==> config.mk <==
export PLATFORM = asap7
export DESIGN_NAME = decoder_scan
export DESIGN_NICKNAME = d
export VERILOG_FILES = /design/src/rtl/decoder_pkg.sv /design/src/rtl/decoder_onehot.sv /design/src/rtl/decoder_scan.sv
export SDC_FILE = /design/constraint.sdc
export NUM_CORES = 1
export LEC_CHECK = 0
export BUFFER_PORTS_ARGS = -buffer_cell BUFx3_ASAP7_75t_R
export CAP_MARGIN = 10
export CORE_ASPECT_RATIO = 1.25
export CORE_UTILIZATION = 59
export CORNER = WC
export DETAILED_ROUTE_END_ITERATION = 8
export PLACE_DENSITY_LB_ADDON = 0.15
export SYNTH_ARGS = -nofsm -noshare
export SYNTH_HDL_FRONTEND = slang
export SYNTH_SLANG_ARGS = --single-unit
export TNS_END_PERCENT = 1
==> constraint.sdc <==
# times in ps, capacitances in fF
create_clock -name clk -period 555 [get_ports clk]
set_input_delay 83.25 -clock clk [delete_from_list [all_inputs] [get_ports clk]]
set_output_delay 83.25 -clock clk [all_outputs]
set_load 5 [all_outputs]
==> src/rtl/decoder_pkg.sv <==
// Shared definitions for the decoder/scanner: operating modes and output width derivation.
package decoder_pkg;

    typedef enum logic [1:0] {
        ModeOff    = 2'b00,
        ModeDecode = 2'b01,
        ModeScan   = 2'b10,
        ModeHold   = 2'b11
    } mode_e;

    function automatic int unsigned out_width(input int unsigned sel_w);
        return 32'd1 << sel_w;
    endfunction

endpackage

==> src/rtl/decoder_onehot.sv <==
// Combinational index-to-one-hot conversion.
module decoder_onehot
    import decoder_pkg::*;
#(
    parameter int unsigned SEL_W = 3,
    localparam int unsigned OUT_W = out_width(SEL_W)
) (
    input  logic [SEL_W-1:0] i_idx,
    output logic [OUT_W-1:0] o_onehot
);

    always_comb begin
        o_onehot        = '0;
        o_onehot[i_idx] = 1'b1;
    end

endmodule

==> src/rtl/decoder_scan.sv <==
// Registered select decoder with a dwell-timed scanning mode, hold and off modes.
module decoder_scan
    import decoder_pkg::*;
#(
    parameter int unsigned SEL_W   = 3,
    parameter int unsigned DWELL_W = 4,
    localparam int unsigned OUT_W  = out_width(SEL_W)
) (
    input  logic               clk,
    input  logic               rst_n,
    input  logic [1:0]         mode,
    input  logic               in_valid,
    input  logic [SEL_W-1:0]   in_sel,
    output logic               in_ready,
    input  logic [DWELL_W-1:0] dwell,
    output logic [OUT_W-1:0]   out,
    output logic [SEL_W-1:0]   out_idx,
    output logic               wrap
);

    mode_e              r_st;
    logic [OUT_W-1:0]   r_out;
    logic [SEL_W-1:0]   r_idx;
    logic [DWELL_W-1:0] r_cnt;
    logic               r_wrap;

    logic               w_out_on;
    logic               w_due;
    logic [SEL_W-1:0]   w_idx_inc;
    logic [SEL_W-1:0]   w_oh_idx;
    logic [OUT_W-1:0]   w_oh;

    assign w_out_on  = |r_out;
    assign w_due     = (r_cnt >= dwell);
    assign w_idx_inc = r_idx + 1'b1;

    // One converter serves all three sources: new select, scan entry, scan advance.
    always_comb begin
        w_oh_idx = r_idx;
        if (r_st == ModeDecode) begin
            w_oh_idx = in_sel;
        end else if (w_out_on) begin
            w_oh_idx = w_idx_inc;
        end
    end

    decoder_onehot #(
        .SEL_W (SEL_W)
    ) u_onehot (
        .i_idx    (w_oh_idx),
        .o_onehot (w_oh)
    );

    always_ff @(posedge clk or negedge rst_n) begin
        if (!rst_n) begin
            r_st   <= ModeOff;
            r_out  <= '0;
            r_idx  <= '0;
            r_cnt  <= '0;
            r_wrap <= 1'b0;
        end else begin
            r_st   <= mode_e'(mode);
            r_wrap <= 1'b0;
            unique case (r_st)
                ModeOff: begin
                    r_out <= '0;
                    r_cnt <= '0;
                end
                ModeDecode: begin
                    r_cnt <= '0;
                    if (in_valid) begin
                        r_out <= w_oh;
                        r_idx <= in_sel;
                    end
                end
                ModeScan: begin
                    if (!w_out_on) begin
                        r_out <= w_oh;
                        r_cnt <= '0;
                    end else if (w_due) begin
                        r_out  <= w_oh;
                        r_idx  <= w_idx_inc;
                        r_cnt  <= '0;
                        r_wrap <= &r_idx;
                    end else begin
                        r_cnt <= r_cnt + 1'b1;
                    end
                    // Leaving scan drops partial dwell so re-entry gets a full one.
                    if (mode_e'(mode) != ModeScan) begin
                        r_cnt <= '0;
                    end
                end
                ModeHold: begin
                end
                default: begin
                end
            endcase
        end
    end

    assign in_ready = (r_st == ModeDecode);
    assign out      = r_out;
    assign out_idx  = r_idx;
    assign wrap     = r_wrap;

endmodule

======== Word-level counts from Yosys, hierarchy flattened ========
Cells that the tools add are included.
storage, ports and cells
  bits in registers ....................... 18
  output and inout bits ................... 13
cells by class
  add/sub/neg operators ................... 2
  $lt $le $gt $ge ......................... 3
  eq/ne operators ......................... 7
  muxes and demuxes ....................... 19
  reduce and logical (&&, ||, !) cells .... 10
operators by type and width
  kind                 count
  $mux 8               3
  $pmux 8 s3           1
  $mux 3               5
  $mux 4               3
  $ne 2x2->1 const B   4
  $pmux 4 s2           1
  $reduce_or 8->1      1
  $pmux 3 s2           1
  $reduce_and 3->1     2
  $add 4x1->4 const B  1
  $ge 4x4->1           1
  $lt 3x4->1 const B   1
  $mux 1               4
  $reduce_and 4->1     1
  $reduce_bool 2->1    2
  $add 3x1->3 const B  1
  $demux 1 s3          1
  $ge 3x1->1 const B   1
  $ne 3x3->1 const B   1
  $reduce_bool 3->1    1
  $eq 2x1->1 const B   1
  $eq 2x2->1 const B   1
  $logic_not 2->1      1
  $reduce_or 2->1      1
  $logic_and 1x1->1    1

======== Longest topological paths before layout ========
Gate-level depths: netlist of run 1.
  depth in word-level cells ............... 10
  mapped depth ............................ 6
  mapped depth without buffers ............ 5

======== Cells and area by module ========
Synthesis of run 1 repeated with hierarchy kept, for this count alone.
unflattened totals
  cells, all modules ...................... 160
  area total of the unflattened synthesis .. 21.010 µm²
modules (own cells, without submodules)
  module          times used  cells each  area each (µm²)  seq. area each (µm²)
  decoder_scan    1           148         19.989           6.823
  decoder_onehot  1           12          1.021            0.000

======== Worst setup path after synthesis of run 1 ========
No wires, ideal clock.
  kind .................................... flip-flop to flip-flop
  from .................................... register r_idx[0], in the netlist out_idx[0]
  to ...................................... register r_out[0], in the netlist out[0]
  data arrival time ....................... 349.5 ps
  required time ........................... 512.8 ps
  path slack .............................. 163.3 ps
  stages on the path, launching flop included .. 6
  period minus slack after synthesis ...... 391.7 ps
  cell sequence ........................... DFFASRHQNx1 INVx1 AOI21x1 OR4x1 OA21x2 OAI22x1
between the ends
  word-level cells in the longest chain between the ends .. 10
RTL lines
  item                                                            RTL line              RTL
  start: declaration                                              decoder_scan.sv:23    logic [SEL_W-1:0] r_idx;
  start signal: assignment                                        decoder_scan.sv:73    r_idx <= in_sel;
  start signal: assignment                                        decoder_scan.sv:82    r_idx <= w_idx_inc;
  $add 3x1->3                                                     decoder_scan.sv:35    assign w_idx_inc = r_idx + 1'b1;
  $mux 3 *                                                        decoder_scan.sv:42    end else if (w_out_on) begin
  $mux 3 *                                                        decoder_scan.sv:40    if (r_st == ModeDecode) begin
  $lt 3x4->1 (not written as such) or $ge 3x1->1 (tied branches)  decoder_onehot.sv:14  o_onehot[i_idx] = 1'b1;
  $logic_and 1x1->1 (not written as such)                         decoder_onehot.sv:14
  $mux 1 (not written as such)                                    decoder_onehot.sv:14
  $demux 1 s3 *                                                   decoder_onehot.sv:14
  $mux 8                                                          decoder_scan.sv:80    end else if (w_due) begin
  $mux 8                                                          decoder_scan.sv:77    if (!w_out_on) begin
  $pmux 8 s3 *                                                    decoder_scan.sv:64    unique case (r_st)
  end signal: assignment                                          decoder_scan.sv:72    r_out <= w_oh;
  end signal: assignment                                          decoder_scan.sv:78    r_out <= w_oh;
  end signal: assignment                                          decoder_scan.sv:81    r_out <= w_oh;
  end: declaration                                                decoder_scan.sv:22    logic [OUT_W-1:0] r_out;
Mark *: on every way between the ends. The rest lies on a longest branch, timed or not. The select of a mux whose other input is x is not followed.
A chain may end at the register's enable or synchronous reset.

======== Final worst setup path of run 1 ========
  from .................................... register r_st[0]
  to ...................................... output in_ready
between the ends
  word-level cells in the longest chain between the ends .. 1
RTL lines
  item                      RTL line             RTL
  start: declaration        decoder_scan.sv:21   mode_e r_st;
  start signal: assignment  decoder_scan.sv:56   r_st <= ModeOff;
  start signal: assignment  decoder_scan.sv:62   r_st <= mode_e'(mode);
  $eq 2x1->1                decoder_scan.sv:101  assign in_ready = (r_st == ModeDecode);
  end: declaration          decoder_scan.sv:14   output logic in_ready,
Every way passes these cells.

==> results of run 1 <==
==> flip-flops by register name (all words and copies together) (netlist names) <==
signal,cells
r_cnt,4
wrap,1
out_idx,3
out,8
r_st,2
==> worst paths after layout <==
check,from,end,slack [ps],depth (start not counted)
min reg2reg,out[6],out[6],88,1
max reg2reg,r_st[0],r_cnt[3],131,5
min in group asynchronous,rst_n,out[7],10,1
max in group asynchronous,rst_n,r_st[1],516,1
min,mode[0],r_st[0],9,1
max,r_st[0],in_ready,114,4
==> through the flow <==
| stage | hold slack [ps] | setup slack [ps] | instances | util, % | instance area [um2] |
|---|---|---|---|---|---|
| detailed placement | 89.38 | 136.2 | 194 | 76.57 | 20.40 |
| finish | 8.772 | 114.2 | 198 | 78.05 | 20.79 |
| CTS | 8.090 | 115.2 | 198 | 78.05 | 20.79 |
| global route | 3.086 | 101.1 | 198 | 78.05 | 20.79 |
| floorplan | 55.00 | 163.3 | 130 | - | 17.28 |
| global placement | 87.71 | 144.7 | 194 | 76.57 | 20.40 |
==> cells in the final DEF (no fill, tap or decap), drive strengths merged <==
cell type,netlist,routed
OA21,5,5
INV,17,17
NOR3,1,1
BUF,2,28
AO21,4,4
OA31,1,1
AOI221,1,1
OR3,4,4
NOR2,4,4
NAND2,9,9
OR4,2,2
AOI21,2,2
OR2,4,4
AO22,1,1
AOI211,2,2
AND2,4,4
OA22,3,3
OAI22,8,8
TIEHI,1,18
DFFASRHQN,18,18
AND5,1,1
OA211,2,2
AND4,3,3
XOR2,3,3
AND3,6,6
AO221,2,2
AOI22,1,1
OAI21,1,1
AO222,1,1
==> cell type report <==
class,count,area (um2),share of cell area [%]
tie cells,18,0.7873,3.787
well taps,42,1.225,5.891
inverters,17,0.8456,4.067
repair buffers,24,2.100,10.10
flip-flops and latches,18,6.823,32.82
clock buffers,4,0.3937,1.893
multi-input cells,75,8.617,41.44
==> per-layer routing <==
metal | vias to the layer above | track usage [%]
M2 | 637 | 13.22
M1 | 471 | -
M4 | 17 | 2.958
M3 | 91 | 16.74
M5 | 0 | 2.324
M7 | - | 0
M6 | 0 | 0
==> critical path: cells and delay by family, from the launching register on <==
kind                   cells  cell delay [ps]
DFF                        1              153
buffers and inverters      3               98
and+or+nand+nor            1               39
==> logic make-up (layout without fill, tap and decap cells) <==
| logic type | after synthesis | in the layout | synth area share [%] |
|---|---|---|---|
| buffers and inverters | 19 | 45 | 6.349 |
| flip-flops | 18 | 18 | 41.27 |
| AND/OR/NAND/NOR | 38 | 38 | 21.60 |
| XOR/XNOR | 3 | 3 | 2.910 |
| other | 1 | 18 | 0.2646 |
| AO/OA/AOI/OAI | 34 | 34 | 27.60 |
==> power by group through the flow <==
| stage | combinational [uW] | sequential, uW | clock (uW) |
|---|---|---|---|
| 6_report | 66.4 | 33.1 | 18.2 |
| 5_1_grt | 68.9 | 33.5 | 19.4 |
| 4_1_cts | 66.3 | 33.1 | 18.3 |
| 3_5_place_dp | 66.1 | 33.8 | 0 |
| 3_3_place_gp | 65.1 | 33.5 | 0 |
| 2_1_floorplan | 54.8 | 32.6 | 0 |
==> impl_metrics.tcl, run 1 <==
set metrics [dict create \
    status "completed" \
    synth_area_leaders "DFFASRHQNx1 41%, OAI22x1 7.1%, NAND2x1 4.2%, INVx1 4.0%, OA21x2 3.1%" \
    p_int_uw 64.90 \
    fp.dieW_um 6.734 \
    dr.first_iter.drc_count 5 \
    wl_m3_um 163 \
    cts_buffers 3 \
    antenna_left 0 \
    synth_cell_types 34 \
    cts_htree_levels 1 \
    grt_overflow_total 0 \
    die_h_um 7.918 \
    vdd_drop_max_mv 2.477 \
    grt_use_total_pct 7.288 \
    path_clk_slew_ps 47 \
    hpwlAfterDp_um 246.6 \
    avgSynthCellArea_um2 0.1463 \
    die-area_um2 53.32 \
    antennaDiodeCount 0 \
    grt_pass1_vias 1194 \
    min_period_ps 440.8 \
    async_reset_ff_share_pct 100.0 \
    cp_slowest_cell "DFFASRHQNx1" \
    wire_per_inst_um 1.490 \
    portBuffers 24 \
    cp_max_fo 10 \
    route.m4.wl_um 36 \
    cap_violations 0 \
    cpPeakStageDelay_ps 153 \
    setup_violations 0 \
    num-fill-cells 128 \
    power_frac_clock_pct 15.4 \
    synth_seq_area_share_pct 41.27 \
    ys_ff_latch 18 \
    startpoint_type "flip-flop" \
    final-hold-violation-count 0 \
    drive_gt1_share_pct 35.26 \
    first_pass_iters 2 \
    cts_tree "built" \
    synth_flop_cell "DFFASRHQNx1" \
    synth.largest_area_cell "DFFASRHQNx1" \
    synth_top_area_share_pct 41.27 \
    switching_power_uw 52.60 \
    routabilityCongestion 0.4941 \
    synth_area_um2 16.53 \
    via_per_inst 6.141 \
    ctsRootBufferMaster "BUFx2" \
    required_ps 472 \
    fmax_mhz 2269 \
    clock-sinks 18 \
    synth_warnings 1 \
    via_count 1216 \
    nNetsFinal 169 \
    io_pins 25 \
    grt_max_degree 19 \
    hold_buffers 0 \
    crit_path_end_kind "output port" \
    wl_m2_um 83 \
    area_growth_pct 25.75 \
    tns_ps 0 \
    tightest_slew_ps 157.4 \
    rsz0062_at_grt "false" \
    clock_latency_ps 66 \
    slew_viol_final 0 \
    core_area_um2 26.64 \
    netlist_top_cells_count "18 x DFFASRHQNx1, 15 x INVx1, 8 x NAND2x1, 8 x OAI22x1" \
    skew_ps 5.667 \
    rows 21 \
    worstPathCellList "INVx4 > NAND2x1 > INVx1 > BUFx3" \
    p_seq_share_pct 28.1 \
    post-route-period-util_pct 79.43 \
    swShare_pct 44.68 \
    criticalPathCategory "flip-flop to output port" \
    start_util_pct 62.07 \
    postCtsSetupBuffers 0 \
    power_per_cell_area_mw_per_mm2 5661 \
    crit_arrival_ps 358 \
    power_frac_comb_pct 56.4 \
    p_total_uw 117.7 \
    p_leak_uw 0.2114 \
    drt_wl_total_um 295 \
    hold_path_class "primary input to flip-flop" \
    synth_cells 113 \
    top_layer "M5" \
    grt_pass1_wl_um 493 \
    synth_most_common_cell "DFFASRHQNx1" \
    cts_max_path_buffers 2 \
    drc 0 \
    post_cts_resize_count 0 \
    slew_headroom_pct 50.81 \
]
Power figures use the tool's default switching activity.
==> run 2: changes to the inputs <==
CORE_UTILIZATION = 50   (was 59)
clock period = 380 ps   (was 555 ps; I/O delays follow)
==> run 2 against run 1 <==
Against the previous run:
- via count up 12%
- routed wire length is 18% higher
- clock-buffer cell count did not move
- sequential share of layout area is 3.5 points lower
- critical endpoint is now out_idx[0]
- sequential cell count unchanged
- the flow now finishes with violations (negative setup slack)
- critical path type is now flip-flop to flip-flop
==> impl_metrics.tcl, run 2 (synthesis gave the netlist of run 1 again) <==
set metrics [dict create \
    rsz0062_at_grt "true" \
    m4_usage_pct 1.752 \
    crit_end "out_idx[0]" \
    cp_num_cells 5 \
    grt_pass1_vias 1367 \
    clock_latency_ps 67 \
    grt_overflow_total 0 \
    io_pins 25 \
    grt-busiest-layer "M3" \
    r2r-end "out_idx[0]" \
    nNetsFinal 196 \
    cp_slowest_cell "DFFASRHQNx1" \
    violations "negative setup slack" \
    timing.final.ws_setup_ps -7.168 \
    portBuffers 24 \
    grt_max_degree 19 \
    hpwlAfterDp_um 279 \
    routabilityCongestion 0.4696 \
    cap_violations 0 \
    power_frac_comb_pct 61.4 \
    ff2ff_setup_slack_ps -7 \
    drt_wl_total_um 348 \
    criticalPathCategory "flip-flop to flip-flop" \
    final_common_cell "BUFx3" \
    p_total_uw 185.9 \
    r2r_start "r_cnt[1]" \
    cp_common_cell "OA22x2" \
    cp_max_fo 4 \
    crit_arrival_ps 429 \
    final-hold-violation-count 0 \
    clock-sinks 18 \
    fmax_mhz 2583 \
    core_area_um2 31.52 \
    vdd_drop_max_mv 4.494 \
    use_m2_pct 12.47 \
    area_growth_pct 40.65 \
    path_clk_slew_ps 48 \
    via_count 1360 \
    route.m4.wl_um 26 \
    swShare_pct 43.05 \
    final_cell_mix "28 x BUFx3, 23 x BUFx2, 18 x DFFASRHQNx1, 18 x TIEHIx1, 14 x INVx1" \
    required_ps 422 \
    cts_tree "built" \
    power_per_cell_area_mw_per_mm2 7995 \
    setup_violations 5 \
    crit_path_end_kind "flip-flop" \
    crit_buf_inv 0 \
    grt_use_total_pct 7.244 \
    wl_m2_um 102 \
    slew_headroom_pct 72.73 \
    first_pass_iters 2 \
    cts_htree_levels 1 \
    dr.first_iter.drc_count 6 \
    tightest_slew_ps 87.27 \
    crit_start "r_cnt[1]" \
    switching_power_uw 80.04 \
    power_frac_clock_pct 14.4 \
    cpPeakStageDelay_ps 110 \
    drc 0 \
    startpoint_type "flip-flop" \
    p_leak_uw 0.2520 \
    rows 23 \
    p_int_uw 105.6 \
    die-area_um2 60.21 \
    fp.dieW_um 7.143 \
    grt_use_m3_pct 17.63 \
    crit_family "compound AO/OA/AOI/OAI gates" \
    grt_pass1_wl_um 558 \
    status "finished with violations" \
    tns_ps -17.91 \
    post-route-period-util_pct 101.9 \
    via_per_inst 5.939 \
    p_seq_share_pct 24.2 \
    hold_path_class "primary input to asynchronous set/reset pin" \
    slew_viol_final 0 \
    die_h_um 8.429 \
    largest_reg_flops 8 \
    skew_ps 5.676 \
    wl_m3_um 199 \
    cts_max_path_buffers 2 \
    antenna_left 0 \
    drive_gt1_share_pct 46.99 \
    start_util_pct 52.45 \
    reg2regPathDepth 5 \
    cts_buffers 3 \
    wire_per_inst_um 1.520 \
    min_period_ps 387.2 \
    antennaDiodeCount 0 \
    whs_ps 7.043 \
    ctsRootBufferMaster "BUFx2" \
    worstPathCellList "AO22x1 > AO222x2 > AOI211x1 > OA22x2 > OA22x2" \
]
==> run 2: timing repair <==
| action | in CTS | in global routing |
|---|---|---|
| setup buffers | 2 | 4 |
| endpoints found under the setup margin | 12 | 13 |
| pin swaps | 5 | 13 |
| gates resized for setup | 1 | 3 |
| hold endpoints to repair | 20 | 0 |
| hold buffers | 3 | 0 |
==> run 2: layout make-up <==
class | count | area (um2)
Multi-Input combinational cell | 75 | 8.704
Fill cell | 178 | 8.267
Sequential cell | 18 | 6.823
Timing Repair Buffer | 51 | 4.345
Tap cell | 46 | 1.341
Inverter | 17 | 0.8602
Tie cell | 18 | 0.7873
Clock buffer | 4 | 0.3937
==> run 2: worst reg2reg max path, stage by stage (launching register included) <==
cell	delay [ps]
DFFASRHQNx1	110
AO22x1	48
AO222x2	74
AOI211x1	51
OA22x2	48
OA22x2	31
==> run 2: per-stage QoR <==
stage | worst slack [ps] | instance area, um2 | utilization, % | cells
2_1_floorplan | -4.483 | 17.31 | - | 130
3_3_place_gp | -9.424 | 21.86 | 69.33 | 216
3_5_place_dp | -21.35 | 21.86 | 69.33 | 216
4_1_cts | -11.88 | 22.72 | 72.06 | 225
5_1_grt | -11.28 | 23.26 | 73.77 | 229
6_report | -7.168 | 23.26 | 73.77 | 229
==> run 2: worst min-delay path by stage <==
stage	start	endpoint	slack, ps	cells after the start
6_report	rst_n	out[6]	7	2
2_1_floorplan	rst_n	out[0]	29	0
3_3_place_gp	mode[0]	r_st[0]	63	1
5_1_grt	mode[0]	r_st[0]	3	2
4_1_cts	mode[1]	r_st[1]	6	2
3_5_place_dp	mode[0]	r_st[0]	63	1
==> run 2: power by group through the flow <==
stage | combinational (uW) | sequential (uW) | clock, uW
floorplan | 80.3 | 47.8 | 0
global placement | 106 | 46.5 | 0
detailed placement | 107 | 46.6 | 0
CTS | 109 | 45.3 | 27.3
global route | 118 | 45.5 | 28.6
finish | 114 | 45.0 | 26.7
==> run 2: per-layer routing <==
metal / vias to the layer above / part of all wire [%]
M7: - / 0
M6: 0 / 0
M5: 0 / 5.2
M4: 18 / 7.5
M3: 78 / 57
M2: 739 / 29
M1: 525 / -
==> run 3: changes to the inputs <==
SETUP_SLACK_MARGIN = 40.0   (was not set)
==> run 3 against run 2 <==
Against the previous run:
- the flow now finishes without violations
- fmax up 1.9%
- sequential power about the same
- routed wire length up 2.0%
- cell count is 0.87% higher
- core utilization grew 1.7 points
- largest cell class unchanged
- critical path depth stayed put
==> impl_metrics.tcl, run 3 (synthesis gave the netlist of run 1 again) <==
set metrics [dict create \
    status "completed" \
    crit_arrival_ps 420 \
    nNetsFinal 198 \
    routabilityCongestion 0.4696 \
    vdd_drop_max_mv 5.144 \
    criticalPathCategory "flip-flop to flip-flop" \
    grt_use_total_pct 7.452 \
    required_ps 421 \
    final-hold-violation-count 0 \
    reg2regPathDepth 5 \
    seqCellArea_um2 6.823 \
    ff2ff_setup_slack_ps 0.2 \
    cts_tree "built" \
    clock-sinks 18 \
    hpwlAfterDp_um 279 \
    rows 23 \
    hold_path_class "primary input to asynchronous set/reset pin" \
    multi_input_area_um2 8.879 \
    grt_pass1_wl_um 573 \
    drc 0 \
    placed_area_um2 21.86 \
    ctsRootBufferMaster "BUFx2" \
    cp_max_fo 4 \
    num-fill-cells 176 \
    postLayoutCellArea_um2 23.79 \
    instances_no_fill 231 \
    antennaDiodeCount 0 \
    setup_violations 0 \
    antenna_left 0 \
    pre_cts_slack_ps -21.35 \
    grt_max_degree 19 \
    wire_per_inst_um 1.537 \
    path_clk_slew_ps 48 \
    final_common_cell "BUFx3" \
    cp_common_cell "OA22x2" \
    drive_gt1_share_pct 48.65 \
    via_per_inst 5.861 \
    p_leak_uw 0.2616 \
    r2r-end "out_idx[0]" \
    area_growth_pct 43.91 \
    min_period_ps 379.8 \
    timing.final.ws_setup_ps 0.2010 \
    dr.first_iter.drc_count 8 \
    start_util_pct 52.45 \
    power_per_cell_area_mw_per_mm2 8142 \
    fmax_mhz 2633 \
    cts_htree_levels 1 \
    die-area_um2 60.21 \
    skew_ps 5.422 \
    crit_start "r_cnt[1]" \
    crit_path_end_kind "flip-flop" \
    grt_pass1_vias 1378 \
    cts_buffers 3 \
    grt_overflow_total 0 \
    first_pass_iters 4 \
    core_area_um2 31.52 \
    die_h_um 8.429 \
    io_pins 25 \
    cp_slowest_cell "DFFASRHQNx1" \
    tightest_slew_ps 84.59 \
    worstPathCellList "AO22x1 > AO222x2 > AOI211x1 > OA22x2 > OA22x2" \
    post-route-period-util_pct 99.95 \
    fp.dieW_um 7.143 \
    startpoint_type "flip-flop" \
    final_cell_mix "30 x BUFx3, 21 x BUFx2, 18 x DFFASRHQNx1, 18 x TIEHIx1, 13 x INVx1" \
    place_inst 216 \
    slew_viol_final 0 \
    portBuffers 24 \
    cap_violations 0 \
    fin_util_pct 75.49 \
    clock_latency_ps 66 \
    drt_wl_total_um 355 \
    rsz0062_at_grt "true" \
    cts_max_path_buffers 2 \
    r2r_start "r_cnt[1]" \
    via_count 1354 \
    cpPeakStageDelay_ps 108 \
    largest_reg_flops 8 \
    slew_headroom_pct 73.57 \
]
run 3: cell count changes in the layout (fill, tap and decap cells not counted):
cell | before | now
INVx4 | 1 | 2
BUFx3 | 28 | 30
BUFx6f | 3 | 5
BUFx2 | 23 | 21
AND5x1 | 1 | 0
AND5x2 | 0 | 1
INVx1 | 14 | 13
run 3: worst max-delay path, delay by kind of cell, from the launching register on:
kind | cells | cell delay [ps]
compound gates | 5 | 245
flops | 1 | 108
run 3: worst max path at each step:
stage,end,cells after the start
after floorplan,out[0],5
after global placement,r_cnt[3],5
after detailed placement,r_cnt[3],5
after CTS,out[4],5
after global routing,out_idx[0],5
final,out_idx[0],5
run 3: timing repair:
| action | in CTS | in global routing |
|---|---|---|
| resized for setup | 12 | 4 |
| setup buffers | 6 | 2 |
| pin swaps | 24 | 13 |
| endpoints found under the hold margin | 20 | 0 |
| endpoints found under the setup margin | 18 | 19 |
| hold buffers | 3 | 0 |
run 3: cell type report:
type / instances / area share (%)
multi-input cells: 75 / 37.32
flip-flops and latches: 18 / 28.68
well taps: 46 / 5.637
clock buffers: 4 / 1.654
repair buffers: 53 / 19.61
tie cells: 18 / 3.309
inverters: 17 / 3.799
run 3: power by group:
part	internal, uW	switching, uW
logic	58.2	63.8
clock network	13.3	13.4
registers	39.5	5.22
total	111	82.5
run 3: metrics by stage:
| step | hold WS (ps) | TNS, ps | total power, uW |
|---|---|---|---|
| after floorplan | 28.75 | -35.86 | 128.1 |
| after global placement | 63.20 | -41.26 | 152.9 |
| after detailed placement | 63.12 | -83.70 | 153.7 |
| after CTS | 6.293 | -4.109 | 191.2 |
| after global routing | 3.020 | -25.62 | 200.3 |
| final | 7.940 | 0 | 193.7 |
run 3: metal layers:
| layer | part of all wire [%] | wire, um | GRT usage, % |
|---|---|---|---|
| M5 | 5.1 | 18 | 2.937 |
| M4 | 8.2 | 29 | 1.962 |
| M2 | 29 | 102 | 12.60 |
| M3 | 57 | 204 | 18.27 |
| M7 | 0 | 0 | 0 |
| M6 | 0 | 0 | 0 |
